$ cat src/rtl/sweep_pkg.sv
// Shared definitions for the pattern sweep capture block: controller states
// and the MISR feedback polynomial.
package sweep_pkg;

  typedef enum logic [2:0] {
    IDLE   = 3'd0,
    SETTLE = 3'd1,
    SAMPLE = 3'd2,
    EMIT   = 3'd3,
    DONE   = 3'd4
  } sweep_state_e;

  // CCITT feedback taps for a 16-bit signature; narrower signatures use the
  // low bits.
  localparam logic [15:0] POLY = 16'h1021;

endpackage : sweep_pkg

$ cat src/rtl/sweep_misr.sv
// Multiple-input signature register: folds one response word per enabled
// cycle into a running signature. A synchronous clear restarts it from zero.
module sweep_misr
  import sweep_pkg::*;
#(
  parameter int SIG_W = 16,
  parameter int DIN_W = 1
) (
  input  logic             clk,
  input  logic             rst,
  input  logic             clear,
  input  logic             en,
  input  logic [DIN_W-1:0] din,
  output logic [SIG_W-1:0] sig
);

  localparam logic [SIG_W-1:0] POLY_W = SIG_W'(POLY);

  logic [SIG_W-1:0] sig_d;
  logic [SIG_W-1:0] sig_q;

  // Next signature: shift, conditional polynomial feedback, fold in data.
  always_comb begin
    sig_d = sig_q;
    if (clear) begin
      sig_d = '0;
    end else if (en) begin
      sig_d = (sig_q << 1) ^ (sig_q[SIG_W-1] ? POLY_W : '0) ^ SIG_W'(din);
    end
  end

  // Signature register.
  always_ff @(posedge clk or posedge rst) begin
    if (rst) sig_q <= '0;
    else     sig_q <= sig_d;
  end

  assign sig = sig_q;

endmodule : sweep_misr

$ cat src/rtl/pattern_sweep_capture.sv
// Exhaustive stimulus sweep: drives every N_W-bit pattern to an external
// DUT, lets it settle, captures the response, hands each (pattern, response)
// record to a logger over valid/ready and compacts all responses into a MISR.
module pattern_sweep_capture
  import sweep_pkg::*;
#(
  parameter int N_W        = 3,
  parameter int OUT_W      = 1,
  parameter int SIG_W      = 16,
  parameter int SETTLE_CYC = 1
) (
  input  logic             CK,
  input  logic             reset,
  input  logic             start,
  input  logic             abort,
  output logic [N_W-1:0]   N_out,
  input  logic [OUT_W-1:0] dut_out,
  output logic             resp_valid,
  input  logic             resp_ready,
  output logic [N_W-1:0]   resp_pattern,
  output logic [OUT_W-1:0] resp_bits,
  output logic             busy,
  output logic             done,
  output logic [SIG_W-1:0] sig
);

  localparam int                CNT_W    = (SETTLE_CYC > 1) ? $clog2(SETTLE_CYC) : 1;
  localparam logic [CNT_W-1:0]  CNT_LAST = CNT_W'(SETTLE_CYC - 1);
  localparam logic [N_W-1:0]    LAST_PAT = '1;

  sweep_state_e     state_d, state_q;
  logic [N_W-1:0]   pattern_d, pattern_q;
  logic [CNT_W-1:0] cnt_d, cnt_q;
  logic [N_W-1:0]   resp_pattern_d, resp_pattern_q;
  logic [OUT_W-1:0] resp_bits_d, resp_bits_q;
  logic             misr_clear;
  logic             misr_en;

  // Next-state and datapath updates; abort overrides every state.
  // NOTE: every signal assigned here gets a default first so that no path
  // leaves it unassigned, which would otherwise infer a latch.
  always_comb begin
    state_d        = state_q;
    pattern_d      = pattern_q;
    cnt_d          = cnt_q;
    resp_pattern_d = resp_pattern_q;
    resp_bits_d    = resp_bits_q;
    misr_clear     = 1'b0;
    misr_en        = 1'b0;

    if (abort) begin
      state_d   = IDLE;
      pattern_d = '0;
      cnt_d     = '0;
    end else begin
      unique case (state_q)
        IDLE, DONE: begin
          if (start) begin
            state_d    = SETTLE;
            pattern_d  = '0;
            cnt_d      = '0;
            misr_clear = 1'b1;
          end
        end
        SETTLE: begin
          if (cnt_q == CNT_LAST) begin
            cnt_d   = '0;
            state_d = SAMPLE;
          end else begin
            cnt_d = cnt_q + CNT_W'(1);
          end
        end
        SAMPLE: begin
          resp_pattern_d = pattern_q;
          resp_bits_d    = dut_out;
          misr_en        = 1'b1;
          state_d        = EMIT;
        end
        EMIT: begin
          if (resp_ready) begin
            if (pattern_q == LAST_PAT) begin
              state_d = DONE;
            end else begin
              pattern_d = pattern_q + N_W'(1);
              state_d   = SETTLE;
            end
          end
        end
        default: state_d = IDLE;
      endcase
    end
  end

  // State and datapath registers.
  // NOTE: sequential state uses non-blocking assignments so every flop
  // samples its pre-edge inputs regardless of statement order.
  always_ff @(posedge CK or posedge reset) begin
    if (reset) begin
      state_q        <= IDLE;
      pattern_q      <= '0;
      cnt_q          <= '0;
      resp_pattern_q <= '0;
      resp_bits_q    <= '0;
    end else begin
      state_q        <= state_d;
      pattern_q      <= pattern_d;
      cnt_q          <= cnt_d;
      resp_pattern_q <= resp_pattern_d;
      resp_bits_q    <= resp_bits_d;
    end
  end

  sweep_misr #(
    .SIG_W (SIG_W),
    .DIN_W (OUT_W)
  ) u_misr (
    .clk   (CK),
    .rst   (reset),
    .clear (misr_clear),
    .en    (misr_en),
    .din   (dut_out),
    .sig   (sig)
  );

  assign N_out        = pattern_q;
  assign resp_pattern = resp_pattern_q;
  assign resp_bits    = resp_bits_q;
  assign resp_valid   = (state_q == EMIT);
  assign busy         = (state_q == SETTLE) || (state_q == SAMPLE) || (state_q == EMIT);
  assign done         = (state_q == DONE);

endmodule : pattern_sweep_capture
$ cat config.mk
export PLATFORM = asap7
export DESIGN_NAME = pattern_sweep_capture
export DESIGN_NICKNAME = d
export VERILOG_FILES = /design/src/rtl/sweep_pkg.sv /design/src/rtl/sweep_misr.sv /design/src/rtl/pattern_sweep_capture.sv
export SDC_FILE = /design/constraint.sdc
export NUM_CORES = 1
export LEC_CHECK = 0
export ABC_AREA = 1
export BUFFER_PORTS_ARGS = -buffer_cell BUFx2_ASAP7_75t_R
export CAP_MARGIN = 0
export CORE_MARGIN = 1.5
export CORE_UTILIZATION = 40
export CORNER = TC
export CTS_BUF_LIST = BUFx8_ASAP7_75t_R BUFx16f_ASAP7_75t_R
export CTS_CLUSTER_DIAMETER = 15
export DETAILED_ROUTE_END_ITERATION = 6
export GPL_TIMING_DRIVEN = 0
export PLACE_DENSITY = 0.7
export SLEW_MARGIN = 40
export SYNTH_ARGS = -nofsm -noshare
export SYNTH_HDL_FRONTEND = slang
export SYNTH_SLANG_ARGS = --single-unit
$ cat constraint.sdc
# times in ps, capacitances in fF
create_clock -name CK -period 700 [get_ports CK]
set_clock_uncertainty 15 [all_clocks]
set_input_delay 35 -clock CK [delete_from_list [all_inputs] [get_ports CK]]
set_output_delay 35 -clock CK [all_outputs]
set_load 1 [all_outputs]
==> metrics.md, run 1 <==
| Metric | Value |
|---|---|
| Cell area after synthesis | 21.6 um^2 |
| Die footprint | 107 um^2 |
| Number of placed I/O pins | 32 |
| Upper clock frequency limit | 3670 MHz |
| Total Routing Usage GR | 4.19% |
| Initial detailed-routing violation count | 37 |
| PortBufs | 30 |
| Routed len/inst | 1.32 um |
| Total iterations of the first detailed-routing run | 2 |
| Number of max-cap violations | 0 |
| Status | completed |
| Synthesized netlist cell count | 155 |
| Post-synth top area cell | DFFASRHQNx1_ASAP7_75t_R |
| Gr ovfl total | 0 |
| Most used flip-flop cell after synthesis | DFFASRHQNx1_ASAP7_75t_R |
| TritonCTS Sinks | 26 |
| Shortest period the worst path allows | 273 ps |
| Sequential cell fraction of total power | 34.4% |
| Share of the yosys chip area belonging to registers | 45.6% |
| Startpoint types | flip-flop |
| Critical Setup Path Class | reg -> reg |
| Worst slew margin | 64.8% |
| Most numerous cell types in the synthesized netlist | INVx1_ASAP7_75t_R (31), DFFASRHQNx1_ASAP7_75t_R (26), AND2x2_ASAP7_75t_R (19), NOR2x1_ASAP7_75t_R (13), AO21x2_ASAP7_75t_R (12) |
| Fraction of final layout cells with drive strength greater than 1 | 39.4% |
| Switching pwr | 0.0000629 W |
| Setup TNS Final | 0 ps |
| H-tree Lvls | 1 |
| Count of endpoints failing setup in the final report | 0 |
| Path category of the worst min-delay check | in -> reg |
| Fin. max-slew vios | 0 |
| Endpoint arrival time on the critical path | 287 ps |
| Number of hold violations in the final report | 0 |
| Placed cell count | 262 |
| Yosys Warn Count | 1 |
| Mean instance size in the synthesized netlist | 0.139 um^2 |
| Endpoint kind of the worst setup timing path | flip-flop |
| Transition at the pin with the smallest max-transition slack | 113 ps |
| Later-pin clock latency in the skew report | 46 ps |
| Clock share of power | 20.3% |
| Post-detailed-route via-to-cell ratio | 5.12 |
| Clock transition at the register clock pins on the worst setup and hold paths after CTS | 18 ps |
| Area after DPL | 26.4 um^2 |
| Static Leak | 21.3 nW |
| Number of filler instances in the final layout | 311 |
| Die X-Extent | 10.3 um |
| Share of async-settable or async-resettable flops after synthesis | 100% |
| Count leader, synth | INVx1_ASAP7_75t_R |
| Antenna cell count | 0 |
| Inserted Clock Buffers | 3 |
| Worst endpoint required time | 714 ps |
| Unrepaired setup endpoints after global routing | false |
| Total power density per cell area | 5910 nW/um^2 |
| Number of flip-flops and latches in the synthesized netlist | 26 |
| Internal portion of total power | 0.0000982 W |
| Buffer cell driving the clock tree root | BUFx8_ASAP7_75t_R |
| Number of rows in the core area | 26 |
| Worst vdd ir | 0.00155 V |
| CTS tree | built |
| Aggregate routed wire length | 354 um |
| Effective utilization at floorplan | 42.2% |
| Largest net degree at the start of global routing | 27 |
| DRC violations left | 0 |
| ANT nets after route | 0 |
| Core Region | 51.2 um^2 |
| Crit Path Max Fanout | 10 |
| Via count | 1371 |
| Gates resized, CTS repair | 0 |
| Count of cell types in the netlist | 22 |
| Proportion of netlist area held by the largest area contributor | 45.6% |
| Cell Count, Final, Fillers Out | 268 |
| Share of total power consumed by net switching | 39.0% |
| Top cells by area, synth | DFFASRHQNx1_ASAP7_75t_R (46%), AND2x2_ASAP7_75t_R (7.7%), INVx1_ASAP7_75t_R (6.3%), AO21x2_ASAP7_75t_R (5.7%), NOR2x1_ASAP7_75t_R (5.3%) |
| Finished layout cell area | 27.3 um^2 |
| RePlAce Congestion | 0.504 |
| Buffer levels on the longest clock path | 2 |
| Via count of the first global-routing pass | 1302 |
| Chip Height | 10.3 um |
| Area grow syn2layout | 26.2% |
| Share of total power in combinational logic | 45.3% |
| Final critical-path share of the clock period | 38.9% |
| Final net count | 223 |
| Hpwl dp | 288 um |
| Wire length of the first global-routing pass | 588 um |
## cell type report
cell class,count,area [um^2],share of cell area (%)
plain buffers,5,0.700,2.57
clock buffers,4,0.700,2.57
inverters,33,1.52,5.56
multi-input cells,90,9.51,34.9
flip-flops and latches,26,9.86,36.1
well taps,52,1.52,5.56
tie cells,26,1.14,4.17
repair buffers,32,2.33,8.56
## power groups by stage
stage | Combinational [W] | Clock, W | Sequential (W)
6_report | 0.0000730 | 0.0000327 | 0.0000554
3_3_place_gp | 0.0000735 | 0 | 0.0000563
2_1_floorplan | 0.0000580 | 0 | 0.0000555
5_1_grt | 0.0000779 | 0.0000343 | 0.0000562
3_5_place_dp | 0.0000740 | 0 | 0.0000564
4_1_cts | 0.0000743 | 0.0000333 | 0.0000555
## stage by stage
step,hold WS [ps],power (W),worst slack (ps),utilization (%)
finish,5.48,0.000161,427,53.3
floorplan,27.9,0.000113,446,-
detailed placement,48.3,0.000130,432,51.6
global placement,48.4,0.000130,432,51.6
global route,6.12,0.000168,417,53.3
CTS,4.94,0.000163,428,53.3
## registers in the layout, summed over array words and instances, names as in the netlist
| signal | flops |
|---|---|
| N_out | 3 |
| resp_bits | 1 |
| resp_pattern | 3 |
| state_q | 3 |
| u_misr.sig | 16 |
## cell usage in the layout (no fill, tap or decap), types with 2 or more instances in the layout
| cell type | n |
|---|---|
| NOR2x1_ASAP7_75t_R | 13 |
| INVx2_ASAP7_75t_R | 2 |
| NOR2x2_ASAP7_75t_R | 3 |
| INVx1_ASAP7_75t_R | 30 |
| AOI21x1_ASAP7_75t_R | 6 |
| DFFASRHQNx1_ASAP7_75t_R | 26 |
| XNOR2x2_ASAP7_75t_R | 2 |
| AO21x2_ASAP7_75t_R | 12 |
| NOR3x1_ASAP7_75t_R | 5 |
| AO21x1_ASAP7_75t_R | 10 |
| TIEHIx1_ASAP7_75t_R | 26 |
| BUFx8_ASAP7_75t_R | 4 |
| XOR2x2_ASAP7_75t_R | 2 |
| NAND2x2_ASAP7_75t_R | 2 |
| NAND2x1_ASAP7_75t_R | 9 |
| OAI21x1_ASAP7_75t_R | 4 |
| BUFx2_ASAP7_75t_R | 32 |
| BUFx6f_ASAP7_75t_R | 4 |
| AND2x2_ASAP7_75t_R | 19 |
## worst max-delay path, cell delays in order, from the launching register on
cell and delay (ps):
DFFASRHQNx1_ASAP7_75t_R 89, NAND2x2_ASAP7_75t_R 32, NOR2x1_ASAP7_75t_R 23, AND2x2_ASAP7_75t_R 27, NOR2x2_ASAP7_75t_R 19, BUFx6f_ASAP7_75t_R 25, AO21x2_ASAP7_75t_R 21
## cells by family after synthesis
| kind of cell | Yosys count | synth area share (%) |
|---|---|---|
| compound gates | 33 | 15.7 |
| xor+xnor | 4 | 2.97 |
| buf+inv | 38 | 10.2 |
| flops | 26 | 45.6 |
| other cells | 1 | 0.202 |
| simple gates | 53 | 25.4 |
## per-layer routing
| metal | vias up | routed length (um) | global-route usage, % |
|---|---|---|---|
| M7 | - | 0 | 0 |
| M6 | 0 | 0 | 0 |
| M5 | 0 | 12 | 1.68 |
| M4 | 17 | 30 | 1.77 |
| M3 | 53 | 162 | 7.53 |
| M2 | 738 | 149 | 9.60 |
| M1 | 563 | - | - |
## repair_timing
action	CTS	global route
setup endpoints to repair	0	0
hold buffers	2	0
setup buffers	0	0
endpoints found under the hold margin	17	0
## worst paths after layout
| check | startpoint | endpoint | slack, ps | cells past startpoint |
|---|---|---|---|---|
| max | state_q[0]$_DFFE_PP0P_ | u_misr.sig[4]$_DFFE_PP0P_ | 427 | 6 |
| min | resp_ready | state_q[1]$_DFFE_PP0P_ | 5 | 3 |
| max reg2reg | state_q[0]$_DFFE_PP0P_ | u_misr.sig[4]$_DFFE_PP0P_ | 427 | 6 |
| min reg2reg | u_misr.sig[13]$_DFFE_PP0P_ | u_misr.sig[13]$_DFFE_PP0P_ | 57 | 2 |
| max in group asynchronous | reset | u_misr.sig[6]$_DFFE_PP0P_ | 630 | 3 |
| min in group asynchronous | reset | resp_pattern[2]$_DFFE_PP0P_ | 13 | 3 |
Note: power is estimated with default switching activity, not from simulation.
==> inputs of run 2 (changes only) <==
--- a/config.mk
+++ b/config.mk
@@ -15,7 +15,7 @@
 export CTS_CLUSTER_DIAMETER = 15
 export DETAILED_ROUTE_END_ITERATION = 6
 export GPL_TIMING_DRIVEN = 0
-export PLACE_DENSITY = 0.7
+export PLACE_DENSITY = 0.72
 export SLEW_MARGIN = 40
 export SYNTH_ARGS = -nofsm -noshare
 export SYNTH_HDL_FRONTEND = slang
==> constraint.sdc (replaced) <==
# times in ps, capacitances in fF
create_clock -name CK -period 250 [get_ports CK]
set_clock_uncertainty 15 [all_clocks]
set_input_delay 12.5 -clock CK [delete_from_list [all_inputs] [get_ports CK]]
set_output_delay 12.5 -clock CK [all_outputs]
set_load 1 [all_outputs]
==> run 2 against run 1 <==
Compared with the run above:
- wire length grew 6.2%
- hold slack gained 1.3 ps
- via count grew 6.1%
- flip-flop and latch count is the same
- register-to-register slack lost 420 ps
- power grew to 2.8 times the previous value
- largest cell class unchanged
- largest power group unchanged
- highest routed layer unchanged
==> metrics.md, run 2 (synthesized netlist as in run 1, its figures left out) <==
| Metric | Value |
|---|---|
| Status | completed |
| Endpoint arrival time on the critical path | 258 ps |
| Total power density per cell area | 16300 nW/um^2 |
| Buffer levels on the longest clock path | 2 |
| RePlAce Congestion | 0.481 |
| Largest stage delay on the critical path | 61 ps |
| Worst endpoint required time | 264 ps |
| Largest net degree at the start of global routing | 27 |
| Die footprint | 107 um^2 |
| Buffer cell driving the clock tree root | BUFx8_ASAP7_75t_R |
| Final net count | 233 |
| Total Routing Usage GR | 4.43% |
| Fraction of final layout cells with drive strength greater than 1 | 41.8% |
| Library cell contributing the largest single delay on the critical path | DFFASRHQNx1_ASAP7_75t_R |
| Via count of the first global-routing pass | 1337 |
| Post-detailed-route via-to-cell ratio | 5.25 |
| Clock transition at the register clock pins on the worst setup and hold paths after CTS | 17 ps |
| TritonCTS Sinks | 26 |
| Number of rows in the core area | 26 |
| Buffers & Inverters on Critical Path | 3 |
| Gr ovfl total | 0 |
| CTS tree | built |
| Startpoint of the tightest hold check path | start |
| Inserted Clock Buffers | 3 |
| R2R Setup Slk | 6 ps |
| Startpoint types | flip-flop |
| Static Leak | 22.2 nW |
| Path category of the worst min-delay check | in -> reg |
| Number of placed I/O pins | 32 |
| Effective utilization at floorplan | 42.2% |
| Number of hold violations in the final report | 0 |
| Later-pin clock latency in the skew report | 46 ps |
| Transition at the pin with the smallest max-transition slack | 113 ps |
| Aggregate routed wire length | 376 um |
| Source of the worst register-to-register timing path | state_q[2]$_DFFE_PP0P_ |
| Die X-Extent | 10.3 um |
| R2R depth | 7 |
| Total iterations of the first detailed-routing run | 2 |
| Antenna cell count | 0 |
| Initial detailed-routing violation count | 28 |
| DRC violations left | 0 |
| Final critical-path share of the clock period | 97.6% |
| Hold Path Sink | state_q[2]$_DFFE_PP0P_ |
| PortBufs | 30 |
| Commonest cells after routing, fill and taps aside | BUFx2_ASAP7_75t_R (38), INVx1_ASAP7_75t_R (30), DFFASRHQNx1_ASAP7_75t_R (26), TIEHIx1_ASAP7_75t_R (26), AND2x2_ASAP7_75t_R (18) |
| Cell chain of the critical path | BUFx6f, INVx4, NOR2x2, AND3x4, NOR2x2, BUFx6f, AO21x2 |
| H-tree Lvls | 1 |
| Crit Path Max Fanout | 10 |
| Most common cell after layout, fill and taps aside | BUFx2_ASAP7_75t_R |
| Chip Height | 10.3 um |
| Worst vdd ir | 0.00376 V |
| Worst r2r dst | u_misr.sig[7]$_DFFE_PP0P_ |
| ANT nets after route | 0 |
| Via count | 1454 |
| Upper clock frequency limit | 4100 MHz |
| Max FFs per register | 16 |
| Worst slew margin | 64.6% |
| Wire length of the first global-routing pass | 624 um |
| Hpwl dp | 291 um |
| Setup TNS Final | 0 ps |
| Area grow syn2layout | 29.3% |
| Number of max-cap violations | 0 |
| Unrepaired setup endpoints after global routing | true |
| Core Region | 51.2 um^2 |
| Endpoint kind of the worst setup timing path | flip-flop |
| Routed len/inst | 1.36 um |
| Count of endpoints failing setup in the final report | 0 |
| Family with the most delay on the worst path | simple AND/OR/NAND/NOR gates |
| Hold Crit Depth | 5 |
| Fin. max-slew vios | 0 |
| Hold Slack | 6.76 ps |
| Shortest period the worst path allows | 244 ps |
| Critical Setup Path Class | reg -> reg |
[run 2: worst max path at each step]
stage	startpoint	to	cells past startpoint	slack (ps)
6_report	state_q[2]$_DFFE_PP0P_	u_misr.sig[7]$_DFFE_PP0P_	7	6
5_1_grt	state_q[2]$_DFFE_PP0P_	u_misr.sig[4]$_DFFE_PP0P_	7	-1
4_1_cts	state_q[2]$_DFFE_PP0P_	u_misr.sig[4]$_DFFE_PP0P_	7	4
3_5_place_dp	state_q[0]$_DFFE_PP0P_	u_misr.sig[0]$_DFFE_PP0P_	6	-18
3_3_place_gp	state_q[0]$_DFFE_PP0P_	u_misr.sig[7]$_DFFE_PP0P_	6	-18
2_1_floorplan	state_q[0]$_DFFE_PP0P_	u_misr.sig[15]$_DFFE_PP0P_	6	-4
[run 2: metal layers]
metal	track usage, %	up-vias	wire length, um
M1	-	582	-
M2	9.75	797	155
M3	8.84	56	184
M4	1.44	19	25
M5	1.53	0	10
M6	0	0	0
M7	0	-	0
[run 2: repair_timing]
| action | in CTS | in global routing |
|---|---|---|
| hold buffers | 8 | 0 |
| hold endpoints to repair | 29 | 0 |
| resized for setup | 0 | 1 |
| endpoints found under the setup margin | 10 | 11 |
| setup buffers | 2 | 2 |
| pin swaps | 0 | 2 |
[run 2: where the power goes]
group | internal, W | switching [W]
combinational | 0.000106 | 0.000122
sequential | 0.000127 | 0.0000220
clock | 0.0000412 | 0.0000365
total | 0.000274 | 0.000180
[run 2: worst reg2reg max path, delay by kind of cell, from the launching register on]
family                 cells  stage delay (ps)
and+or+nand+nor            3               67
DFF                        1               61
buffers and inverters      3               62
AOI/OAI and AO/OA          1               22
[run 2: stage by stage]
stage                     power [W]  utilization [%]  cells  setup WS [ps]  area, um^2
after floorplan            0.000318                -    180          -3.84        22.7
after global placement     0.000364             51.6    262          -17.7        26.4
after detailed placement   0.000366             51.6    262          -17.6        26.4
after CTS                  0.000453             54.1    275           3.64        27.7
after global routing       0.000475             54.6    277          -1.39        27.9
final                      0.000454             54.6    277           6.10        27.9
[run 2: area by class of cell]
| cell class | count | area, um^2 |
|---|---|---|
| Buffer | 5 | 0.700 |
| Clock buffer | 3 | 0.525 |
| Fill cell | 289 | 23.2 |
| Inverter | 33 | 1.52 |
| Multi-Input combinational cell | 90 | 9.56 |
| Sequential cell | 26 | 9.86 |
| Tap cell | 52 | 1.52 |
| Tie cell | 26 | 1.14 |
| Timing Repair Buffer | 42 | 3.12 |
==> inputs of run 3 (changes only) <==
==> constraint.sdc (replaced) <==
# times in ps, capacitances in fF
create_clock -name CK -period 200 [get_ports CK]
set_clock_uncertainty 15 [all_clocks]
set_input_delay 10 -clock CK [delete_from_list [all_inputs] [get_ports CK]]
set_output_delay 10 -clock CK [all_outputs]
set_load 1 [all_outputs]
==> run 3 against run 2 <==
Compared with the run above:
- final area up 8.7%
- the run now ends with setup timing unresolved
- via count up 6.7%
- count of clock-buffer cells in the layout unchanged
- power up 45%
- critical path type unchanged
- critical endpoint is now N_out[2]$_DFFE_PP0P_
- highest routed layer unchanged
==> metrics.md, run 3 (synthesized netlist as in run 1, its figures left out) <==
| Metric | Value |
|---|---|
| Status | finished with violations |
| Violations in the final reports | setup timing |
| Antenna cell count | 0 |
| Aggregate routed wire length | 414 um |
| CP dominant cell by count | BUFx6f_ASAP7_75t_R |
| Number of filler instances in the final layout | 299 |
| Upper clock frequency limit | 4100 MHz |
| Transition at the pin with the smallest max-transition slack | 111 ps |
| Chip Height | 10.3 um |
| Gr ovfl total | 0 |
| Unrepaired setup endpoints after global routing | true |
| Initial detailed-routing violation count | 12 |
| Commonest cells after routing, fill and taps aside | BUFx2_ASAP7_75t_R (32), INVx1_ASAP7_75t_R (27), DFFASRHQNx1_ASAP7_75t_R (26), TIEHIx1_ASAP7_75t_R (26), AND2x2_ASAP7_75t_R (17) |
| R2R Setup Slk | -44 ps |
| RePlAce Congestion | 0.511 |
| Library cell contributing the largest single delay on the critical path | DFFASRHQNx1_ASAP7_75t_R |
| Total Power | 0.000660 W |
| Hold Slack | 2.08 ps |
| Total power density per cell area | 21700 nW/um^2 |
| Setup TNS Final | -1023 ps |
| Number of hold violations in the final report | 0 |
| ANT nets after route | 0 |
| Final critical-path share of the clock period | 122% |
| Final net count | 248 |
| Cell chain of the critical path | BUFx6f, NOR2x2, BUFx6f, NAND2x2, AOI21x1, NOR3x1, NOR2x1 |
| Startpoint types | flip-flop |
| Crit Path Max Fanout | 5 |
| Via count of the first global-routing pass | 1421 |
| Core Region | 51.2 um^2 |
| Buffer levels on the longest clock path | 2 |
| CTS tree | built |
| Startpoint of the tightest hold check path | resp_ready |
| Number of rows in the core area | 26 |
| Routed len/inst | 1.41 um |
| Most common cell after layout, fill and taps aside | BUFx2_ASAP7_75t_R |
| Start point of the critical path | state_q[0]$_DFFE_PP0P_ |
| Post-detailed-route via-to-cell ratio | 5.29 |
| Die X-Extent | 10.3 um |
| Worst endpoint required time | 216 ps |
| Number of max-cap violations | 0 |
| Family with the most delay on the worst path | flip-flops |
| Endpoint kind of the worst setup timing path | flip-flop |
| Source of the worst register-to-register timing path | state_q[0]$_DFFE_PP0P_ |
| Total Routing Usage GR | 4.75% |
| Fraction of final layout cells with drive strength greater than 1 | 48.5% |
| Static Leak | 26.4 nW |
| Buffers & Inverters on Critical Path | 2 |
| Pre-CTS WS | -69.1 ps |
| Largest stage delay on the critical path | 75 ps |
| Hold Path Sink | state_q[1]$_DFFE_PP0P_ |
| Effective utilization at floorplan | 42.2% |
| Max FFs per register | 16 |
| R2R depth | 7 |
| Hpwl dp | 283 um |
| Largest net degree at the start of global routing | 27 |
| Worst r2r dst | N_out[2]$_DFFE_PP0P_ |
| Critical Setup Path Class | reg -> reg |
| Clock transition at the register clock pins on the worst setup and hold paths after CTS | 18 ps |
| TritonCTS Sinks | 26 |
| Endpoint arrival time on the critical path | 259 ps |
| Worst vdd ir | 0.00538 V |
| Via count | 1551 |
| Inserted Clock Buffers | 3 |
| Worst Setup Slack, final | -43.6 ps |
| Hold Crit Depth | 4 |
| Die footprint | 107 um^2 |
| Worst slew margin | 65.3% |
| Later-pin clock latency in the skew report | 46 ps |
| Fin. max-slew vios | 0 |
| Count of endpoints failing setup in the final report | 29 |
| H-tree Lvls | 1 |
| Number of placed I/O pins | 32 |
| Buffer cell driving the clock tree root | BUFx8_ASAP7_75t_R |
| DRC violations left | 0 |
| Wire length of the first global-routing pass | 668 um |
| Total iterations of the first detailed-routing run | 4 |
| Shortest period the worst path allows | 244 ps |
| PortBufs | 30 |
| Area grow syn2layout | 40.5% |
| Path category of the worst min-delay check | in -> reg |
[run 3: cell count changes in the layout (fill, tap and decap cells not counted), sizes merged]
cell  delta
BUF     +15
INV      +1
[run 3: metrics by stage]
step / util [%] / instance area, um^2 / instances
2_1_floorplan: - / 22.8 / 180
3_3_place_gp: 51.9 / 26.5 / 262
3_5_place_dp: 51.9 / 26.6 / 262
4_1_cts: 57.5 / 29.4 / 287
5_1_grt: 59.3 / 30.4 / 293
6_report: 59.3 / 30.4 / 293
[run 3: how the worst max path moves through the flow]
stage	to	slack, ps	cells past startpoint
finish	N_out[2]$_DFFE_PP0P_	-44	7
global route	N_out[0]$_DFFE_PP0P_	-49	7
CTS	resp_valid	-41	4
detailed placement	u_misr.sig[2]$_DFFE_PP0P_	-69	6
global placement	u_misr.sig[7]$_DFFE_PP0P_	-69	6
floorplan	u_misr.sig[15]$_DFFE_PP0P_	-54	6
[run 3: timing repair]
| action | CTS | global route |
|---|---|---|
| hold endpoints to repair | 28 | 0 |
| pin swaps | 9 | 4 |
| endpoints found under the setup margin | 31 | 31 |
| gates resized for setup | 13 | 11 |
| setup buffers | 13 | 6 |
| cloned | 2 | 1 |
| hold buffers | 6 | 0 |
[run 3: worst register-to-register path: stages (launching register included)]
cell                     delay, ps
DFFASRHQNx1_ASAP7_75t_R         75
BUFx6f_ASAP7_75t_R              30
NOR2x2_ASAP7_75t_R              22
BUFx6f_ASAP7_75t_R              23
NAND2x2_ASAP7_75t_R             13
AOI21x1_ASAP7_75t_R             18
NOR3x1_ASAP7_75t_R              19
NOR2x1_ASAP7_75t_R              13
[run 3: report_power, final]
group	total, W	internal, W	leakage [nW]	switching (W)
Combinational	0.000374	0.000192	21.8	0.000181
Sequential	0.000182	0.000159	3.88	0.0000235
Clock	0.000104	0.0000535	0.793	0.0000504
[run 3: area by class of cell]
class | instances | area (um^2) | area share (%)
Tie cell | 26 | 1.14 | 3.75
Clock buffer | 3 | 0.525 | 1.73
Multi-Input combinational cell | 90 | 9.93 | 32.7
Tap cell | 52 | 1.52 | 5.00
Clock inverter | 1 | 0.0729 | 0.240
Buffer | 5 | 0.700 | 2.31
Sequential cell | 26 | 9.86 | 32.5
Inverter | 33 | 1.60 | 5.28
Timing Repair Buffer | 57 | 5.02 | 16.5
[run 3: layer usage]
layer	routed length (um)	track usage (%)	share of wire [%]	vias to the layer above
M4	32	1.74	7.7	16
M2	174	10.9	42	851
M5	12	1.76	2.9	0
M7	0	0	0	-
M3	193	8.87	47	72
M6	0	0	0	0
M1	-	-	-	612
